===== src/rtl/idli_slice_alu.sv =====
// Slice-serial ALU with a full-word comparator, LSB slice first.
// One result slice per accepted beat, registered, one cycle latency.
package idli_pkg;
    typedef enum logic [1:0] {
        ALU_ADD,
        ALU_AND,
        ALU_OR,
        ALU_XOR
    } alu_op_t;

    typedef enum logic [2:0] {
        CMP_OP_EQ,
        CMP_OP_NE,
        CMP_OP_LT,
        CMP_OP_LTU,
        CMP_OP_GE,
        CMP_OP_GEU,
        CMP_OP_ANY
    } cmp_op_t;
endpackage

module idli_slice_alu
    import idli_pkg::*;
#(
    parameter int SLICE_W    = 4,
    parameter int NUM_SLICES = 4
) (
    input  logic               i_clk,
    input  logic               i_rst_n,
    input  logic               i_vld,
    input  logic               i_flush,
    input  alu_op_t            i_op,
    input  logic               i_sub,
    input  cmp_op_t            i_cmp_op,
    input  logic [SLICE_W-1:0] i_lhs,
    input  logic [SLICE_W-1:0] i_rhs,
    output logic               o_vld,
    output logic [SLICE_W-1:0] o_res,
    output logic               o_last,
    output logic               o_cmp,
    output logic               o_cout
);

    localparam int CTR_W = (NUM_SLICES > 1) ? $clog2(NUM_SLICES) : 1;
    localparam logic [CTR_W-1:0] LAST_IDX = CTR_W'(NUM_SLICES - 1);

    logic [CTR_W-1:0]   ctr;
    alu_op_t            op_q;
    logic               sub_q;
    cmp_op_t            cmp_q;
    logic               carry_q;
    logic               ccarry_q;
    logic               z_q;

    logic               first;
    logic               last;
    logic               beat;
    alu_op_t            op;
    logic               sub;
    cmp_op_t            cmp_op;
    logic               cin;
    logic               ccin;
    logic [SLICE_W-1:0] rhs_eff;
    logic [SLICE_W:0]   sum;
    logic [SLICE_W:0]   diff;
    logic [SLICE_W-1:0] res;
    logic               c_msb;
    logic               ovf;
    logic               lt;
    logic               ltu;
    logic               z_nxt;
    logic               pred;

    always_comb begin
        first   = (ctr == '0);
        last    = (ctr == LAST_IDX);
        beat    = i_vld & ~i_flush;
        op      = first ? i_op     : op_q;
        sub     = first ? i_sub    : sub_q;
        cmp_op  = first ? i_cmp_op : cmp_q;
        cin     = first ? i_sub    : carry_q;
        ccin    = first ? 1'b1     : ccarry_q;
        rhs_eff = sub ? ~i_rhs : i_rhs;
        sum     = {1'b0, i_lhs} + {1'b0, rhs_eff}
                + {{SLICE_W{1'b0}}, cin};
        diff    = {1'b0, i_lhs} + {1'b0, ~i_rhs}
                + {{SLICE_W{1'b0}}, ccin};

        res = '0;
        unique case (op)
            ALU_ADD: res = sum[SLICE_W-1:0];
            ALU_AND: res = i_lhs & i_rhs;
            ALU_OR:  res = i_lhs | i_rhs;
            ALU_XOR: res = i_lhs ^ i_rhs;
            default: res = '0;
        endcase

        // Recover the carry into the MSB from the sum bit and its operands.
        c_msb = diff[SLICE_W-1] ^ i_lhs[SLICE_W-1] ^ ~i_rhs[SLICE_W-1];
        ovf   = c_msb ^ diff[SLICE_W];
        lt    = diff[SLICE_W-1] ^ ovf;
        ltu   = ~diff[SLICE_W];
        z_nxt = (first | z_q) & (diff[SLICE_W-1:0] == '0);

        pred = 1'b0;
        case (cmp_op)
            CMP_OP_EQ:  pred = z_nxt;
            CMP_OP_NE:  pred = ~z_nxt;
            CMP_OP_LT:  pred = lt;
            CMP_OP_LTU: pred = ltu;
            CMP_OP_GE:  pred = ~lt;
            CMP_OP_GEU: pred = ~ltu;
            CMP_OP_ANY: pred = 1'b1;
            default:    pred = 1'b0;
        endcase
    end

    always_ff @(posedge i_clk) begin
        if (!i_rst_n) begin
            ctr      <= '0;
            op_q     <= ALU_ADD;
            sub_q    <= 1'b0;
            cmp_q    <= CMP_OP_EQ;
            carry_q  <= 1'b0;
            ccarry_q <= 1'b0;
            z_q      <= 1'b1;
            o_vld    <= 1'b0;
            o_res    <= '0;
            o_last   <= 1'b0;
            o_cmp    <= 1'b0;
            o_cout   <= 1'b0;
        end else begin
            o_vld  <= beat;
            o_res  <= beat ? res : '0;
            o_last <= beat & last;
            o_cmp  <= beat & last & pred;
            o_cout <= beat & last & (op == ALU_ADD) & sum[SLICE_W];
            if (i_flush) begin
                ctr      <= '0;
                carry_q  <= 1'b0;
                ccarry_q <= 1'b0;
            end else if (i_vld) begin
                ctr      <= last ? '0 : ctr + 1'b1;
                carry_q  <= sum[SLICE_W];
                ccarry_q <= diff[SLICE_W];
                z_q      <= z_nxt;
                if (first) begin
                    op_q  <= i_op;
                    sub_q <= i_sub;
                    cmp_q <= i_cmp_op;
                end
            end
        end
    end

endmodule

===== config.mk =====
export PLATFORM = ihp-sg13g2
export DESIGN_NAME = idli_slice_alu
export DESIGN_NICKNAME = d
export VERILOG_FILES = /design/src/rtl/idli_slice_alu.sv
export SDC_FILE = /design/constraint.sdc
export NUM_CORES = 1
export LEC_CHECK = 0
export BUFFER_PORTS_ARGS = -buffer_cell sg13g2_buf_2
export CAP_MARGIN = 20
export CORE_AREA = 24 24 95 98
export CTS_CLUSTER_SIZE = 6
export DETAILED_ROUTE_END_ITERATION = 16
export DIE_AREA = 0 0 119 122
export PLACE_DENSITY = 0.84
export SLEW_MARGIN = 10
export SYNTH_ARGS = -nofsm -noshare
export SYNTH_HDL_FRONTEND = slang
export SYNTH_SLANG_ARGS = --single-unit

===== constraint.sdc =====
create_clock -name i_clk -period 2.95 [get_ports i_clk]
set_clock_uncertainty 0.05 [all_clocks]
set_input_delay 0.1475 -clock i_clk [delete_from_list [all_inputs] [get_ports i_clk]]
set_output_delay 0.1475 -clock i_clk [all_outputs]
set_load 0.01 [all_outputs]

# Word-level counts from Yosys, hierarchy flattened
# Cells that the tools add are included.
# classes
add_sub_neg	5
eq_ne	10
muxes	9
bitwise_logic	21
reduce_logical	7
# op_table
op	n
$pmux W4 S4	1
$add A4 B4 Y5	2
$add A5 B1 Y5	2
$eq A3 B3 Y1 const B	3
$pmux W1 S7	1
$and A1 B1 Y1	6
$eq A2 B2 Y1 const B	3
$eq A3 B2 Y1 const B	2
$not A1 Y1	6
$and A4 B4 Y4	1
$logic_not A2 Y1	2
$logic_not A4 Y1	1
$mux W2	2
$mux W4	1
$not A4 Y4	1
$or A4 B4 Y4	1
$reduce_and A2 Y1	2
$xor A1 B1 Y1	4
$xor A4 B4 Y4	1
$eq A3 B1 Y1 const B	1
$logic_not A3 Y1	1
$mux W1	3
$mux W3	1
$add A2 B1 Y2 const B	1
other kinds (3)	3
# word_totals
register_bits	19
inputBits	18
out_inout_bits	8
word_cells	64

# Logic depth before layout (Yosys ltp)
# Gate-level depths: netlist of run 1.
# depth
word_depth	10
mapped_depth	8
ltp_nobuf	7

# Worst setup path before layout of run 1
# Ideal clock, no wire load.
# synth_timing
path_type	in2reg
from	in i_lhs[1]
to	reg o_res[2]
arrival_time_ns	1.299
t_required_ns	2.762
path_slack_ns	1.463
stages	8
n_path_buf	1
cell_sequence	buf_16 -> xor2_1 -> mux2_1 -> a221oi_1 -> or3_2 -> a21o_1 -> nand4_1 -> a221oi_1
# synth_via
elab_chain_len	3
# synth_rtl
element	line	source
start: declaration	35	input logic [SLICE_W-1:0] i_lhs,
$add A4 B4 Y5	84	sum = {1'b0, i_lhs} + {1'b0, rhs_eff}
$add A5 B1 Y5	85	+ {{SLICE_W{1'b0}}, cin};
$pmux W4 S4	90	unique case (op)
end signal: assignment	134	o_res <= beat ? res : '0;
end: declaration	38	output logic [SLICE_W-1:0] o_res,
# Every way passes these cells.
# A chain may end at the register's enable or synchronous reset.

# Worst setup path after layout of run 1
# layout_timing
from	reg ctr[0]
to	reg o_res[3]
# layout_via
elab_chain_len	6
word_cells_on_any_way	12
cone_classes	add/sub (2); eq/ne (3); mux (5); reduce/logical (2)
# layout_rtl
element	line	source
start: declaration	47	logic [CTR_W-1:0] ctr;
start signal: assignment	143	ctr <= last ? '0 : ctr + 1'b1;
$logic_not A2 Y1 *	75	first = (ctr == '0);
$mux W1	--	
$mux W4	83	rhs_eff = sub ? ~i_rhs : i_rhs;
$add A4 B4 Y5	84	
$add A5 B1 Y5	85	
$pmux W4 S4 *	90	
# Mark *: on every way between the ends. The rest lies on a longest branch, timed or not.

==> flow_metrics.tcl, run 1 <==
set metrics [dict create \
    fanout_violations 0 \
    num_vias 1716 \
    boundaryPins 26 \
    synthXorXnorAreaFrac_pct 5.28 \
    ys_top_cells_by_count "sg13g2_nor2_1 (30), sg13g2_o21ai_1 (20), sg13g2_dfrbpq_1 (19), sg13g2_a21oi_1 (18)" \
    worst_pin_slew_ns 0.316 \
    post_drt_via_cell_ratio 6.02 \
    hold-path-cell-count 3 \
    metal4RoutedLength_microns 433 \
    finalMaxSlewViolations 0 \
    r2r_setup_slack_ns 1.14 \
    tritoncts "built" \
    cts_resized 0 \
    cts-root-buf "sg13g2_buf_4" \
    remaining_global_route_overflow 0 \
    finalSetupViolations 0 \
    critPathRequiredTime_ns 2.97 \
    dp_cells 279 \
    antenna_found_initial 0 \
    wire_per_inst_microns 20.4 \
    clkSinkCount 19 \
    detailedRoute.firstPassIterationCount 4 \
    power.ir.vdd_worst_mv 2.25 \
    number_of_cts_inserted_buffers 5 \
    power.share.switching_pct 22.4 \
    ys_ff_latch 19 \
    std_cell_rows 18 \
    compound_cell_area_share_of_the_yosys_netlist_pct 17.8 \
    synth.most_common_cell "sg13g2_nor2_1" \
    power.total_uw 620 \
    wl_metal2_mm 3.03 \
    leakagePower_uw 0.0985 \
    netlist_instances 233 \
    largest_net_degree_at_the_start_of_global_routing 9 \
    clock_path_buffers 2 \
    drt_first_iter_violations 135 \
    synth_area_leaders "sg13g2_dfrbpq_1 (31%), sg13g2_nor2_1 (7.2%), sg13g2_mux2_1 (7.2%), sg13g2_o21ai_1 (6.0%), sg13g2_a21oi_1 (5.4%)" \
    fp.dieArea_sq_um 14500 \
    dp_hpwl_mm 4.77 \
    timing.reg2reg.worst_path_depth 8 \
    synth_area_sq_um 3020 \
    worst-endpoint-arrival_ns 1.83 \
    yosysWarnings 1 \
    endpoint_worst_hold "ctr[1]" \
    via_count_of_the_first_global_routing_pass 1640 \
    synth_top_area_cell "sg13g2_dfrbpq_1" \
    grt_setup_unrepaired "no" \
    p_int_uw 481 \
    tapcell.inserted 0 \
    netlist.area_leader.share_pct 30.8 \
    timing.critical_path.to_type "flop" \
    status "finished, final reports clean" \
    nFillCells 253 \
    switchingPower_uw 139 \
    synth_comb_area_leader "simple AND/OR/NAND/NOR gates" \
    die_h_microns 122 \
    crit-reg2reg-capture "o_res[3]" \
    proportion_of_layout_cells_with_a_drive_suffix_above_1_pct 11.2 \
    synth_area_per_cell_sq_um 13.0 \
    max-slew-margin-rel_pct 87.4 \
    grt_pass1_wl_mm 9.55 \
    antenna_left 0 \
    detailroute.wirelength.metal3_mm 2.37 \
    floorplan.initialDensity_pct 63.0 \
    holdCritPathClass "input pin to flop" \
    dominantRegCellSynth "sg13g2_dfrbpq_1" \
    cts_hold_buffers 0 \
    hold_violations 0 \
    floorplan.die.width_microns 119 \
    nNetsFinal 304 \
    critPathMaxFanout 8 \
    period_needed_ns 1.81 \
    syn_to_final_growth_pct 13.8 \
    timing.final.crit_share_pct 61.4 \
    final_instance_count_excl_fillers 285 \
    std_cell_core_area_sq_um 4800 \
    share_clk_of_total_power_pct 19.4 \
    path_class "flop to flop" \
    synth.area.mux_share_pct 7.20 \
    finalWeightedCongestion 0.487 \
    powerDensity_nw_per_um2 180 \
    worst_hold_startpoint "i_rst_n" \
    maxCapViolations 0 \
    timing.fmax_mhz 552 \
    cell_area_after_placement_sq_um 3360 \
    synth_seq_area_share_pct 30.8 \
    final_design_area_no_fill_sq_um 3440 \
    seqPwrFrac_pct 59.0 \
    total_wire_length_after_detailed_routing_mm 5.83 \
    ys_types 29 \
    crit_path_start_kind "flop" \
    worstReg2RegStart "ctr[0]" \
    latest_clock_arrival_within_the_worst_skew_pair_ns 0.19 \
    port_buffers 25 \
    fin_hold_ws_ns 0.0951 \
    synthSimpleGateAreaFrac_pct 31.6 \
    drc 0 \
    post-cts-setup-buffers 0 \
    insertedDiodeCount 0 \
    clk_transition_reported_paths_ns 0.04 \
    share_comb_of_total_power_pct 21.6 \
    h-tree-depth 2 \
    fin_tns_setup_ns 0 \
    track_usage_pct 5.82 \
]
==> kinds of logic (layout without fill, tap and decap cells) <==
group | Yosys count | after routing
AOI/OAI and AO/OA | 53 | 53
xor gates and xnor gates | 11 | 11
buffers and inverters | 28 | 62
DFF | 19 | 19
muxes | 12 | 12
other | 1 | 19
and+or+nand+nor | 109 | 109
==> placed cells by master (no fill, tap or decap) <==
master / netlist / final
sg13g2_a21o_1: 8 / 8
sg13g2_a21oi_1: 18 / 18
sg13g2_a221oi_1: 4 / 4
sg13g2_a22oi_1: 3 / 3
sg13g2_and2_1: 7 / 7
sg13g2_and3_1: 1 / 1
sg13g2_buf_1: 10 / 15
sg13g2_buf_2: 1 / 25
sg13g2_buf_4: 0 / 5
sg13g2_dfrbpq_1: 19 / 19
sg13g2_inv_1: 16 / 17
sg13g2_mux2_1: 12 / 12
sg13g2_nand2_1: 9 / 9
sg13g2_nand2b_1: 7 / 7
sg13g2_nand3_1: 13 / 13
sg13g2_nand4_1: 4 / 4
sg13g2_nor2_1: 30 / 30
sg13g2_nor2_2: 1 / 1
sg13g2_nor2b_1: 8 / 8
sg13g2_nor3_1: 16 / 16
sg13g2_nor4_1: 4 / 4
sg13g2_o21ai_1: 20 / 20
sg13g2_or2_1: 5 / 5
sg13g2_or3_1: 2 / 2
sg13g2_or3_2: 1 / 1
sg13g2_or4_1: 1 / 1
sg13g2_tiehi: 1 / 19
sg13g2_xnor2_1: 7 / 7
sg13g2_xor2_1: 4 / 4
==> power groups by stage <==
stage	registers (uW)	clock network [uW]	logic [uW]
final	365	120	134
after global routing	366	136	150
after CTS	365	124	132
after detailed placement	369	0	132
after global placement	369	0	129
after floorplan	369	0	99.6
==> worst max path at each step <==
stage	slack, ns	from	end	depth (start not counted)
6_report	1.14	ctr[0]	o_res[3]	8
4_1_cts	1.17	ctr[0]	o_res[3]	8
2_1_floorplan	1.46	i_lhs[1]	o_res[2]	8
3_3_place_gp	1.20	ctr[0]	o_res[3]	8
3_5_place_dp	1.18	ctr[0]	o_res[3]	8
5_1_grt	1.03	ctr[0]	o_res[3]	8
==> critical path: stages, from the launching register on <==
cell and delay [ns]:
sg13g2_dfrbpq_1 0.23, sg13g2_nor2_2 0.13, sg13g2_buf_1 0.21, sg13g2_mux2_1 0.29
sg13g2_buf_1 0.16, sg13g2_and2_1 0.15, sg13g2_a21o_1 0.13, sg13g2_a221oi_1 0.18
sg13g2_mux2_1 0.15
==> state kept, by name, indices dropped and copies added, names as in the netlist <==
| name | cells |
|---|---|
| o_vld | 1 |
| sub_q | 1 |
| op_q | 2 |
| ctr | 2 |
| ccarry_q | 1 |
| o_cmp | 1 |
| carry_q | 1 |
| o_res | 4 |
| o_cout | 1 |
| cmp_q | 3 |
| z_q | 1 |
| o_last | 1 |
==> final cells by class <==
cell class | instances | area, sq um | share of cell area, %
Multi-Input combinational cell | 185 | 1870 | 54.4
Timing Repair Buffer | 40 | 336 | 9.76
Sequential cell | 19 | 931 | 27.1
Tie cell | 19 | 138 | 4.01
Clock buffer | 5 | 72.6 | 2.11
Inverter | 16 | 87.1 | 2.53
Clock inverter | 1 | 5.44 | 0.158
==> per-layer routing <==
metal	up-vias	share of wire, %	global-route usage (%)
Metal1	909	-	-
Metal2	728	52	15.9
Metal3	79	41	8.42
Metal4	0	7.4	0
Metal5	-	0	0
==> per-stage QoR <==
step / setup WS, ns / utilization [%]
floorplan: 1.46 / -
global placement: 1.20 / 70.0
detailed placement: 1.18 / 70.0
CTS: 1.17 / 71.7
global route: 1.03 / 71.7
finish: 1.14 / 71.7
(Power assumes the default switching activity.)
==> inputs of run 2 (changes only) <==
CORE_AREA = 24 24 101 104   (was 24 24 95 98)
DIE_AREA = 0 0 125 128   (was 0 0 119 122)
PLACE_DENSITY = 0.76   (was 0.84)
clock period = 1.6 ns   (was 2.95 ns; I/O delays follow)
==> run 2 against run 1 <==
Net effect:
- via count grew 0.35%
- clock-buffer cell count is the same
- critical path depth shrank 1
- core utilization shrank 11 points
- fmax grew 23%
- worst setup slack lost 1.0 ns
- first-iteration DRC count grew 5.9%
- highest routed layer unchanged
==> flow_metrics.tcl, run 2 (synthesis gave the netlist of run 1 again) <==
set metrics [dict create \
    status "finished, final reports clean" \
    maxCapViolations 0 \
    detailedRoute.firstPassIterationCount 4 \
    insertedDiodeCount 0 \
    largest_registers "o_res x4, cmp_q x3" \
    timing.fmax_mhz 681 \
    holdCritPathClass "input pin to flop" \
    tapcell.inserted 0 \
    worst-endpoint-arrival_ns 1.48 \
    worst_pin_slew_ns 0.261 \
    powerDensity_nw_per_um2 332 \
    num_vias 1722 \
    max_reg_flops 4 \
    cell_area_after_placement_sq_um 3410 \
    port_buffers 25 \
    layout_commonest_cell "sg13g2_nor2_1" \
    floorplan.initialDensity_pct 52.1 \
    via_count_of_the_first_global_routing_pass 1709 \
    critPathMaxFanout 7 \
    grt_setup_unrepaired "no" \
    total_wire_length_after_detailed_routing_mm 6.10 \
    track_usage_pct 5.49 \
    cp_cell_sequence "nor2_2 > mux2_1 > buf_1 > or3_2 > nand4_1 > nand4_1 > a221oi_1" \
    worst_hold_startpoint "i_cmp_op[1]" \
    fp.dieArea_sq_um 16000 \
    clkSinkCount 19 \
    nNetsFinal 313 \
    critPathRequiredTime_ns 1.61 \
    cts_hold_buffers 0 \
    fin_tns_setup_ns 0 \
    power.ir.vdd_worst_mv 2.88 \
    period_needed_ns 1.47 \
    boundaryPins 26 \
    crit_path_start_kind "flop" \
    largest_register "o_res" \
    drt_first_iter_violations 143 \
    remaining_global_route_overflow 0 \
    critical_path.max_stage_delay_ns 0.25 \
    timing.critical_path.mode_cell "sg13g2_nand4_1" \
    h-tree-depth 2 \
    timing.critical_path.from "ctr[1]" \
    antenna_found_initial 0 \
    path_class "flop to flop" \
    worstReg2RegStart "ctr[1]" \
    fanout_violations 0 \
    drc 0 \
    finalSetupViolations 0 \
    clock_path_buffers 2 \
    final_design_area_no_fill_sq_um 3510 \
    wire_per_inst_microns 20.7 \
    std_cell_core_area_sq_um 5810 \
    timing.final.crit_share_pct 91.8 \
    floorplan.die.width_microns 125 \
    post_drt_via_cell_ratio 5.86 \
    largest_net_degree_at_the_start_of_global_routing 9 \
    cts-root-buf "sg13g2_buf_4" \
    finalMaxSlewViolations 0 \
    number_of_cts_inserted_buffers 5 \
    crit_slowest_cell "sg13g2_mux2_1" \
    latest_clock_arrival_within_the_worst_skew_pair_ns 0.19 \
    leakagePower_uw 0.160 \
    timing.critical_path.to_type "flop" \
    std_cell_rows 20 \
    dp_hpwl_mm 4.92 \
    tritoncts "built" \
    most_frequent_cells_in_the_layout "sg13g2_nor2_1 (30), sg13g2_buf_2 (27), sg13g2_buf_1 (22), sg13g2_o21ai_1 (20)" \
    hold_violations 0 \
    die_h_microns 128 \
    max-slew-margin-rel_pct 89.6 \
    grt_pass1_wl_mm 10.1 \
    clk_transition_reported_paths_ns 0.05 \
    finalWeightedCongestion 0.490 \
    proportion_of_layout_cells_with_a_drive_suffix_above_1_pct 12.2 \
    syn_to_final_growth_pct 16.2 \
    antenna_left 0 \
]
-- run 2: final cells by class --
| type | count | area, sq um |
|---|---|---|
| Fill cell | 323 | 2290 |
| Multi-Input combinational cell | 185 | 1870 |
| Sequential cell | 19 | 931 |
| Timing Repair Buffer | 49 | 405 |
| Tie cell | 19 | 138 |
| Inverter | 16 | 87.1 |
| Clock buffer | 5 | 72.6 |
| Clock inverter | 1 | 5.44 |
-- run 2: layer usage --
metal	global-route usage [%]	up-vias	wire length (microns)
Metal5	0	-	0
Metal4	0.298	0	401
Metal3	8.20	61	2580
Metal2	14.3	737	3110
Metal1	-	924	-
-- run 2: what timing repair did --
| item | 4_1_cts | 5_1_grt |
|---|---|---|
| resized for setup | 0 | 3 |
| setup endpoints to repair | 0 | 2 |
| setup buffers | 0 | 2 |
-- run 2: final timing paths --
kind / slack (ns) / cells after the start / end
max: 0.13 / 7 / o_res[2]
min reg2reg: 0.28 / 2 / cmp_q[1]
max reg2reg: 0.13 / 7 / o_res[2]
min: 0.02 / 3 / cmp_q[1]
-- run 2: report_power, final --
part | internal, uW | switching, uW | total, uW
sequential | 663 | 9.79 | 673
combinational | 113 | 144 | 257
clock | 117 | 120 | 237
-- run 2: critical path, delay by kind of cell (launching register included) --
family	cells	cell delay (ns)
flops	1	0.21
compound gates	1	0.13
simple gates	4	0.57
buf+inv	1	0.15
mux	1	0.25
-- run 2: metrics by stage --
stage / instances / util, % / hold slack (ns) / setup WS (ns) / power [uW]
floorplan: 251 / - / 0.132 / 0.180 / 863
global placement: 286 / 58.8 / 0.209 / 0.0582 / 928
detailed placement: 286 / 58.8 / 0.212 / 0.0534 / 933
CTS: 292 / 60.2 / 0.00827 / 0.0512 / 1170
global route: 294 / 60.5 / 0.00795 / 0.00486 / 1230
finish: 294 / 60.5 / 0.0162 / 0.131 / 1170
